`config.mk`:
```
export PLATFORM = ihp-sg13g2
export DESIGN_NAME = rv32im_bpu
export DESIGN_NICKNAME = d
export VERILOG_FILES = /design/src/rtl/rv32im_bpu.sv
export SDC_FILE = /design/constraint.sdc
export NUM_CORES = 1
export LEC_CHECK = 0
export ABC_AREA = 1
export ABC_CLOCK_PERIOD_IN_PS = 6500
export BUFFER_PORTS_ARGS = -buffer_cell sg13g2_buf_2
export CAP_MARGIN = 30
export CORE_MARGIN = 35
export CORE_UTILIZATION = 40
export CTS_CLUSTER_DIAMETER = 30
export DETAILED_ROUTE_END_ITERATION = 10
export GPL_TIMING_DRIVEN = 0
export SYNTH_ARGS = -nofsm -noshare
export SYNTH_HDL_FRONTEND = slang
export SYNTH_SLANG_ARGS = --single-unit
```
`constraint.sdc`:
```
create_clock -name clk_i -period 6.5 [get_ports clk_i]
set_input_delay 0.65 -clock clk_i [delete_from_list [all_inputs] [get_ports clk_i]]
set_output_delay 0.65 -clock clk_i [all_outputs]
set_load 0.03 [all_outputs]
```
`src/rtl/rv32im_bpu.sv`:
```
// rtl/rv32im_bpu.sv - direct-mapped branch target buffer with 2-bit counters
//
// Purpose: predicts taken/target for the fetch PC from a direct-mapped BTB,
// trains the BTB from execute-stage resolutions, and reports mispredictions.
//
// Ports:
//   clk_i, rst_i            clock, asynchronous active-high reset
//   fetch_pc_i              PC looked up every cycle
//   pred_hit_o/taken_o      combinational tag hit / taken prediction
//   pred_target_o           predicted next PC (target or fetch_pc_i+4)
//   res_*_i                 resolved branch/jump information from execute
//   flush_i                 invalidates every BTB entry
//   mispredict_o            registered mispredict pulse
//   redirect_pc_o           registered correct next PC
//   mispredict_cnt_o        saturating mispredict count
module rv32im_bpu #(
  parameter int ADDR_WIDTH = 32,
  parameter int ENTRIES    = 16,
  parameter int CNT_WIDTH  = 16
) (
  input  logic                  clk_i,
  input  logic                  rst_i,
  input  logic [ADDR_WIDTH-1:0] fetch_pc_i,
  output logic                  pred_hit_o,
  output logic                  pred_taken_o,
  output logic [ADDR_WIDTH-1:0] pred_target_o,
  input  logic                  res_valid_i,
  input  logic [ADDR_WIDTH-1:0] res_pc_i,
  input  logic                  res_conditional_i,
  input  logic                  res_taken_i,
  input  logic [ADDR_WIDTH-1:0] res_target_i,
  input  logic                  res_pred_taken_i,
  input  logic [ADDR_WIDTH-1:0] res_pred_target_i,
  input  logic                  flush_i,
  output logic                  mispredict_o,
  output logic [ADDR_WIDTH-1:0] redirect_pc_o,
  output logic [CNT_WIDTH-1:0]  mispredict_cnt_o
);

  localparam int IDX   = $clog2(ENTRIES);
  localparam int TAG_W = ADDR_WIDTH - IDX - 2;

  logic [ENTRIES-1:0]    valid_q;
  logic [TAG_W-1:0]      tag_q    [ENTRIES];
  logic [ADDR_WIDTH-1:0] target_q [ENTRIES];
  logic [1:0]            cnt_q    [ENTRIES];

  logic                  mispredict_q, mispredict_d;
  logic [ADDR_WIDTH-1:0] redirect_q, redirect_d;
  logic [CNT_WIDTH-1:0]  mis_cnt_q, mis_cnt_d;

  // Lookup reads only registered state, so a same-cycle update is not seen.
  logic [IDX-1:0]   fidx;
  logic [TAG_W-1:0] ftag;
  assign fidx = fetch_pc_i[IDX+1:2];
  assign ftag = fetch_pc_i[ADDR_WIDTH-1:IDX+2];

  always_comb begin
    pred_hit_o    = valid_q[fidx] && (tag_q[fidx] == ftag);
    pred_taken_o  = pred_hit_o && cnt_q[fidx][1];
    pred_target_o = pred_taken_o ? target_q[fidx] : fetch_pc_i + ADDR_WIDTH'(4);
  end

  // Resolution side
  logic [IDX-1:0]   ridx;
  logic [TAG_W-1:0] rtag;
  logic             res_hit, upd_en, alloc, train, wr_target, mis;
  logic [1:0]       cnt_d;
  logic [ADDR_WIDTH-1:0] actual_pc;

  assign ridx = res_pc_i[IDX+1:2];
  assign rtag = res_pc_i[ADDR_WIDTH-1:IDX+2];

  always_comb begin
    res_hit   = valid_q[ridx] && (tag_q[ridx] == rtag);
    // A coincident flush suppresses all training of the table.
    upd_en    = res_valid_i && !flush_i;
    alloc     = upd_en && !res_hit && res_taken_i;
    train     = upd_en && res_hit;
    wr_target = alloc || (train && res_taken_i);

    cnt_d = cnt_q[ridx];
    if (alloc) begin
      cnt_d = res_conditional_i ? 2'b10 : 2'b11;
    end else if (train) begin
      if (!res_conditional_i) begin
        cnt_d = 2'b11;
      end else if (res_taken_i) begin
        cnt_d = (cnt_q[ridx] == 2'b11) ? 2'b11 : cnt_q[ridx] + 2'd1;
      end else begin
        cnt_d = (cnt_q[ridx] == 2'b00) ? 2'b00 : cnt_q[ridx] - 2'd1;
      end
    end

    actual_pc = res_taken_i ? res_target_i : res_pc_i + ADDR_WIDTH'(4);
    mis = res_valid_i &&
          ((res_pred_taken_i != res_taken_i) ||
           (res_taken_i && (res_pred_target_i != res_target_i)));

    mispredict_d = mis;
    redirect_d   = res_valid_i ? actual_pc : redirect_q;
    mis_cnt_d    = (mis && !(&mis_cnt_q)) ? mis_cnt_q + CNT_WIDTH'(1) : mis_cnt_q;
  end

  always_ff @(posedge clk_i or posedge rst_i) begin
    if (rst_i) begin
      valid_q      <= '0;
      for (int i = 0; i < ENTRIES; i++) cnt_q[i] <= 2'b01;
      mispredict_q <= 1'b0;
      redirect_q   <= '0;
      mis_cnt_q    <= '0;
    end else begin
      if (flush_i) begin
        valid_q <= '0;
      end else if (alloc) begin
        valid_q[ridx] <= 1'b1;
      end
      if (alloc || train) cnt_q[ridx] <= cnt_d;
      mispredict_q <= mispredict_d;
      redirect_q   <= redirect_d;
      mis_cnt_q    <= mis_cnt_d;
    end
  end

  // Tags and targets carry no reset; gating on rst_i keeps a write that
  // races reset from landing, even though valid is cleared anyway.
  always_ff @(posedge clk_i) begin
    if (!rst_i && alloc)     tag_q[ridx]    <= rtag;
    if (!rst_i && wr_target) target_q[ridx] <= res_target_i;
  end

  assign mispredict_o     = mispredict_q;
  assign redirect_pc_o    = redirect_q;
  assign mispredict_cnt_o = mis_cnt_q;

endmodule

```
After elaboration in Yosys (flattened, before gate mapping). Memory sizes are Yosys's and may differ from the RTL's. Index checks and enable logic that the tools add are counted.

Bits in registers: 97. Memory bits (writable): 928. Input port bits: 135. Output and inout bits: 83. Logic and storage cells: 96. Memories kept: 2.

Memories: target_q (depth 16, bits a word 32, read ports 1, clocked after memory_dff 0, write ports 1, line 45) `logic [ADDR_WIDTH-1:0] target_q [ENTRIES];`; tag_q (depth 16, bits a word 26, read ports 2, clocked after memory_dff 0, write ports 1, line 44) `logic [TAG_W-1:0] tag_q [ENTRIES];`.

Add/sub/neg operators: 5. $lt $le $gt $ge: 6. Equality and inequality tests: 5. Muxes and demuxes: 30. Bitwise logic cells: 3. Reductions and logical operators: 25.

Operator list (number): $add 32x3->32 const B (2); $mux 32 (2); $eq 26x26->1 (2); $bwmux 32 (1); $mux 16 (2); $ne 32x32->1 (1); $mux 2 (11); $add 16x1->16 const B (1); $bmux 2 s4 (2); $or 16x16->16 (1); $reduce_and 16->1 (1); $logic_and 1x1->1 (15); $ge 5x5->1 const B (2); $lt 4x5->1 const B (2); $not 4->5 (2); $bmux 1 s4 (2); $demux 2 s4 (1); $mux 1 (8); $lt 5x1->1 const B (1); $demux 1 s4 (1); $ge 4x1->1 const B (1); $logic_not 1->1 (4); $logic_or 1x1->1 (3); $add 2x1->2 const B (1); other kinds (5) (5).

Longest topological paths before layout. Gate-level depths: netlist of the first run.

Word-level depth: 11. Gate-level depth with buffers: 27. Depth with buffers taken out: 21.

Worst setup path after synthesis of the first run. OpenSTA, ideal clock, no wires.

Kind: input to output. Start point: input fetch_pc_i[3]. End point: output pred_target_o[10]. Arrival time: 2795 ps. Required time: 5850 ps. Path slack: 3055 ps. Stages on the path: 21. Path buffers: 9. Cell sequence: buf_8 -> inv_1 -> buf_8 -> nor2_1 -> buf_2 -> buf_8 -> buf_8 -> buf_8 -> buf_4 -> a22oi_1 -> o21ai_1 -> a22oi_1 -> nand2_1 -> a21o_1 -> nor4_1 -> nand3_1 -> nor2b_1 -> nand2_1 -> buf_4 -> buf_2 -> o21ai_1.

Elaborated cells between the ends (all ways): 13. Classes of those cells: 1 x add/sub; 1 x eq/ne; 6 x mux; 1 x bitwise; 2 x reduce/logical; 2 x memory.

RTL lines: start: declaration (line 23) `input logic [ADDR_WIDTH-1:0] fetch_pc_i,`; $mem_v2 16x26 or $bmux 1 s4 (tied branches); $eq 26x26->1 or $mux 1 (tied branches) (line 59) `pred_hit_o = valid_q[fidx] && (tag_q[fidx] == ftag);`; $logic_and 1x1->1 (*) (line 59); net pred_hit_o (line 24) `output logic pred_hit_o,`; $logic_and 1x1->1 (*) (line 60) `pred_taken_o = pred_hit_o && cnt_q[fidx][1];`; $mux 32 (*) (line 61) `pred_target_o = pred_taken_o ? target_q[fidx] : fetch_pc_i + ADDR_WIDTH'(4);`; end: declaration (line 26) `output logic [ADDR_WIDTH-1:0] pred_target_o,`.

The timed path passes the listed nets; every way through them passes the cells marked *. The select of a mux whose other input is x is not followed.

Final worst setup path of the first run.
Start point: input fetch_pc_i[4]. End point: output pred_target_o[18].

Longest elaborated chain between the ends: 6. Elaborated cells between the ends (all ways): 13. Classes of those cells: 1 x add/sub; 1 x eq/ne; 6 x mux; 1 x bitwise; 2 x reduce/logical; 2 x memory.

Ends and longest elaborated chain (line): parallel branches: the longest is 5 deep, another holds $mem_v2 16x26; $mux 32 (*) (61).

Mark *: on every way between the ends. The select of a mux whose other input is x is not followed.

==> results of run 1 <==
through the flow:
step                setup WS [ps]  instances  area, sq um
finish                      83.18       8639       129500
global route                13.15       8639       129500
CTS                         118.5       8635       129400
detailed placement         -60.11       8019       109000
global placement             1715       7466       104900
floorplan                    3055       7285       103300
area by class of cell:
type / count / area, sq um / area share [%]
antenna: 4 / 21.77 / 0.01682
buffer: 609 / 5450 / 4.210
clock buffer: 447 / 19360 / 14.96
clock inverter: 169 / 1112 / 0.8591
inverter: 218 / 1194 / 0.9222
multi-input combinational: 4505 / 39710 / 30.67
sequential: 1025 / 50210 / 38.79
tie: 928 / 6735 / 5.202
timing repair buffer: 734 / 5668 / 4.378
synth_stat cells, drive strengths merged:
cell type  count  area share, %
dfrbpq      1025             52
or2            2          0.019
nor3          41           0.45
a221oi        49           0.74
inv          218            1.2
buf          609            5.6
mux2           3          0.056
a21o          14           0.18
nand2b       399            3.7
tiehi          1         0.0075
nor2b         26           0.24
o21ai       1119             11
a22oi        383            4.3
nand2       1394             11
and2          24           0.23
a21oi        308            2.9
nor4          31           0.35
nor2         153            1.2
xnor2         37           0.56
and4           1          0.015
and3           4          0.053
nand3b         2          0.026
nand4         34           0.38
nand3        464            4.4
xor2          17           0.26
power breakdown:
part,switching (mW),internal (mW)
Combinational,1.13,0.477
Clock,3.37,9.61
Sequential,0.257,9.25
critical path, stage by stage:
cell and delay (ps):
sg13g2_buf_16 60, sg13g2_buf_1 320, sg13g2_inv_2 330, sg13g2_buf_2 270, sg13g2_buf_1 390, sg13g2_buf_2 270
sg13g2_buf_2 290, sg13g2_buf_2 220, sg13g2_buf_1 290, sg13g2_nand3_1 170, sg13g2_nand3_1 70, sg13g2_nand2_1 90
sg13g2_xnor2_1 180, sg13g2_nor3_1 180, sg13g2_and2_1 150, sg13g2_nor2b_1 330, sg13g2_nand2_1 140, sg13g2_buf_4 130
sg13g2_buf_1 190, sg13g2_inv_2 130, sg13g2_buf_4 130, sg13g2_buf_1 210, sg13g2_o21ai_1 200, sg13g2_o21ai_1 150
sg13g2_buf_2 190
sequential cells by signal (all words and copies together), names as in the netlist:
register and count:
cnt_q 32, valid_q 16, mispredict_cnt_o 16, tag_q 416
mispredict_o 1, redirect_pc_o 32, target_q 512
kinds of logic after synthesis:
| group | Yosys count | synth area share [%] |
|---|---|---|
| buf+inv | 827 | 6.879 |
| other cells | 1 | 0.007516 |
| compound gates | 1873 | 18.63 |
| xor+xnor | 54 | 0.8118 |
| simple gates | 2575 | 21.61 |
| mux | 3 | 0.05637 |
| flops | 1025 | 52.00 |
routing by layer:
metal	wire, microns	vias up	global-route usage (%)
Metal5	11000	-	1.116
Metal4	72230	653	6.007
Metal3	163700	5631	23.97
Metal2	160500	28360	34.67
Metal1	-	25980	-
repair_timing:
| action | in CTS | in global routing |
|---|---|---|
| gates resized for setup | 2 | 6 |
| endpoints found under the setup margin | 3 | 6 |
| pin swaps | 0 | 0 |
final timing paths:
path | start | endpoint | depth (start not counted)
setup reg to reg | tag_q[4][16] | tag_q[7][3] | 19
min in group asynchronous | rst_i | redirect_pc_o[23] | 4
max in group asynchronous | rst_i | mispredict_cnt_o[12] | 7
setup / recovery | fetch_pc_i[4] | pred_target_o[18] | 25
hold reg to reg | target_q[14][8] | target_q[14][8] | 2
hold / removal | target_q[14][8] | target_q[14][8] | 2
==> results.tsv, run 1 <==
metric	value	unit
result of the run	finished with violations	
violations in the final reports	fanout limit	
die footprint	315100	sq um
pins over their fanout limit	1	
setup repair after global routing missed its margin	no	
CP arrival	5770	ps
worst setup skew after layout	20.58	ps
maximum number of buffers from clock root to sink	4	
1st-iter DRT viols	7885	
Fmax achieved	155.8	MHz
buffers added on ports	181	
TritonCTS Sinks	1025	
effective utilization at floorplan	40.33	%
fill count	13120	
TAP cells	0	
worst-case hold slack	284.2	ps
Min-Delay Path Class	reg2reg	
1st-pass router iterations	5	
number of instances in the synthesized netlist	6358	
row count	129	
vias after detailed routing	60630	
remaining routing DRC violations	0	
distinct cell type count after synthesis	33	
post-DR wirelength/cell	47.16	microns
clock tree from TritonCTS	built	
most frequent standard cell in the layout excluding fill and tap cells	sg13g2_nand2_1	
Slew Viols, Final	0	
Worst-Margin Slew	693.6	ps
placer congestion estimate	0.6349	
per-instance average area after synthesis	15.19	sq um
total detailed-routing wirelength	407400	microns
post-layout min period	6417	ps
total number of yosys warnings	1	
antenna-violating nets left	0	
total power draw	24.09	mW
global router's overall resource usage	16.08	%
via count of the first global-routing pass	54990	
# Post-CTS Setup Buffers	0	
Layout Utilization	54.07	%
WS Path Type	in2out	
type of origin of the critical path	primary input	
remaining global-route overflow	0	
number of nets in the finished design	8552	
required time of the critical path	5850	ps
fraction of the yosys area taken by sequential cells	52.00	%
detailed-placement wirelength estimate	325900	microns
pin count of the biggest net entering global routing	17	
wire length of the first global-routing pass	536000	microns
power density over cell area	186.1	nW/um^2
Std-Cell Core Area	239400	sq um
count of H-tree levels built during CTS	6	
flop2flop setup slack	3310	ps
later-pin clock latency in the skew report	440	ps
Die Y-Extent	561.4	microns
Vias per Instance	7.018	
leakage power	7815	nW
leading cell types in the layout, fill and taps excluded	sg13g2_nand2_1 (1371), sg13g2_o21ai_1 (1119), sg13g2_dfrbpq_1 (1025)	
root buffer cell	sg13g2_buf_16	
die boundary width	561.4	microns
max_slew headroom	72.34	%
post-route setup TNS	0	ps
post-synthesis cell area	96570	sq um
Final Hold Vio Count	0	
CTS Buf Count	396	
worst vdd ir	7.969	mV
synthesized flop and latch total	1025	
final worst path period share	98.72	%
I/O pins	218	
clock-pin slew on the worst setup and hold paths	20	ps
number of setup violations in the final report	0	
max-cap check violation count	0	
area delta synth->final	34.06	%
number of antenna violations at the first check in global routing	11	
Hold-fix buffers, CTS	0	
Worst Path Max Fanout	8	
fraction of layout cells with a size suffix above 1	10.98	%
Crit. End Element	output port	
(Power assumes the default switching activity.)
==> run 2, diff against run 1 <==
- ABC_CLOCK_PERIOD_IN_PS: 6500 -> 5400
- SLEW_MARGIN: unset -> 10
- clock period: 6.5 -> 5.4 ns (I/O delays scaled with it)
==> run 2 against run 1 <==
Compared with the run above:
- the run ends with fanout limit, setup timing unresolved
- non-clock buffer count up 4
- utilization up 0.070 points
- combinational power up 21%
- die area unchanged
- clock-buffer cell count unchanged
- worst hold slack about the same
- sequential power up 20%
- final area up 0.13%
==> results.tsv, run 2 (synthesis gave the netlist of run 1 again) <==
metric	value	unit
violations in the final reports	fanout limit, setup timing	
Min-Delay Path Class	reg2reg	
Internal Pwr Total	23.28	mW
Final WS setup	-10.84	ps
sum of buffers and inverters on the critical path	16	
worst setup skew after layout	21.20	ps
Slew Viols, Final	0	
fill count	13110	
Std-Cell Core Area	239400	sq um
most flop-heavy register	target_q	
WS Path Type	in2out	
Worst-Margin Slew	666.1	ps
Cell Chain, Critical Path	buf_8 > buf_8 > buf_1 > buf_4 > buf_4 > buf_4 > buf_4 > buf_4 > buf_2 > buf_4 > buf_2 > buf_1 > buf_1 > buf_1 > buf_1 > o21ai_1 > a21oi_1 > a221oi_1 > a22oi_1 > nand3_1 > o21ai_1 > buf_2	
remaining global-route overflow	0	
buffers added on ports	181	
worst stage delay on the critical path	400	ps
number of setup violations in the final report	1	
worst-case hold slack	284.1	ps
maximum number of buffers from clock root to sink	4	
max-cap check violation count	0	
number of nets in the finished design	8556	
Metal4 wire len	73260	microns
I/O pins	218	
Vias per Instance	7.021	
Psw	5.724	mW
post-DR wirelength/cell	47.18	microns
1st-iter DRT viols	7767	
Critical Path Slowest Stage Cell	sg13g2_buf_1	
row count	129	
Worst Path Max Fanout	8	
TAP cells	0	
number of antenna violations at the first check in global routing	11	
CP Depth	22	
1st-pass router iterations	5	
detailed-placement wirelength estimate	325900	microns
root buffer cell	sg13g2_buf_16	
flip-flop count of the largest register, all copies and words added	512	
vias after detailed routing	60690	
worst flop-to-flop path startpoint	tag_q[5][1]	
termination of the worst setup path	pred_target_o[30]	
worst vdd ir	9.620	mV
Regs by FF count	target_q (512), tag_q (416)	
total power draw	29.01	mW
result of the run	finished with violations	
leakage power	7809	nW
cell occurring most often along the worst timing path	sg13g2_buf_4	
Hold-fix buffers, CTS	0	
detailed-routing wirelength on Metal2	159500	microns
via count of the first global-routing pass	55010	
later-pin clock latency in the skew report	440	ps
CP arrival	4870	ps
antenna-violating nets left	0	
Reg2Reg Depth	17	
die footprint	315100	sq um
post-layout min period	5411	ps
TritonCTS Sinks	1025	
relative contribution of sequential cells to total power	39.4	%
pins over their fanout limit	1	
effective utilization at floorplan	40.33	%
wire length of the first global-routing pass	536200	microns
CTS Buf Count	396	
fraction of layout cells with a size suffix above 1	11.53	%
placer congestion estimate	0.6349	
area delta synth->final	34.23	%
global router's overall resource usage	16.09	%
Crit. End Element	output port	
startpoint of the worst setup timing path	fetch_pc_i[2]	
switching portion of total power	19.73	%
Die Y-Extent	561.4	microns
total detailed-routing wirelength	407800	microns
count of H-tree levels built during CTS	6	
leading cell types in the layout, fill and taps excluded	sg13g2_nand2_1 (1371), sg13g2_o21ai_1 (1119), sg13g2_dfrbpq_1 (1025)	
logic gate share of total power	6.7	%
Metal3 Routed Length	164300	microns
flop2flop setup slack	2180	ps
max_slew headroom	73.43	%
final worst path period share	100.2	%
die boundary width	561.4	microns
power density over cell area	223.8	nW/um^2
Layout Utilization	54.14	%
Fmax achieved	184.8	MHz
reg-to-reg endpoint	tag_q[4][8]	
required time of the critical path	4860	ps
clock tree from TritonCTS	built	
remaining routing DRC violations	0	
Final Hold Vio Count	0	
type of origin of the critical path	primary input	
delay-heaviest family, CP	buffers and inverters	
most frequent standard cell in the layout excluding fill and tap cells	sg13g2_nand2_1	
clock network fraction of total power	53.9	%
pin count of the biggest net entering global routing	17	
clock-pin slew on the worst setup and hold paths	20	ps
setup repair after global routing missed its margin	no	
run 2: tightest hold or removal path: stages, from the launching register on:
cell and delay [ps]:
sg13g2_dfrbpq_1 170, sg13g2_nand2_1 40, sg13g2_o21ai_1 40
run 2: power by group through the flow:
stage	clock [mW]	sequential, mW	combinational, mW
after CTS	15.5	11.4	1.84
after floorplan	0	11.4	0.995
after detailed placement	0	11.5	1.82
after global placement	0	11.5	1.67
after global routing	15.9	11.5	2.04
final	15.6	11.4	1.94
run 2: worst min path at each step:
stage,slack [ps],cells past startpoint,startpoint,to
after floorplan,270,2,target_q[0][0],target_q[0][0]
after global placement,270,2,target_q[8][26],target_q[8][26]
after detailed placement,280,2,target_q[4][30],target_q[4][30]
after CTS,180,3,res_target_i[15],redirect_pc_o[15]
after global routing,190,3,res_target_i[15],redirect_pc_o[15]
final,280,2,target_q[14][8],target_q[14][8]
run 2: final cells by class:
class,instances,area (sq um),area share (%)
inverter,218,1198,0.9238
tie,928,6735,5.196
multi-input combinational,4505,39710,30.63
timing repair buffer,738,5822,4.491
clock buffer,447,19360,14.94
antenna,4,21.77,0.01680
buffer,609,5456,4.209
clock inverter,169,1112,0.8580
sequential,1025,50210,38.74
run 2: repair_timing:
item,4_1_cts,5_1_grt
pin swaps,1,2
setup buffers,2,2
setup endpoints to repair,33,20
gates resized for setup,37,19
run 2: per-stage QoR:
| stage | instance area (sq um) | worst slack, ps | instances | TNS [ps] |
|---|---|---|---|---|
| global route | 129600 | 58.76 | 8643 | 0 |
| finish | 129600 | -10.84 | 8643 | -10.84 |
| global placement | 104900 | 834.6 | 7466 | 0 |
| floorplan | 103300 | 2175 | 7285 | 0 |
| CTS | 129500 | 2.683 | 8637 | 0 |
| detailed placement | 109000 | -940.1 | 8019 | -19860 |
run 2: layer usage:
metal	vias up	share of wire (%)	track usage [%]
Metal1	25970	-	-
Metal2	28400	39	34.70
Metal3	5655	40	24.01
Metal4	655	18	5.972
Metal5	-	2.6	1.103
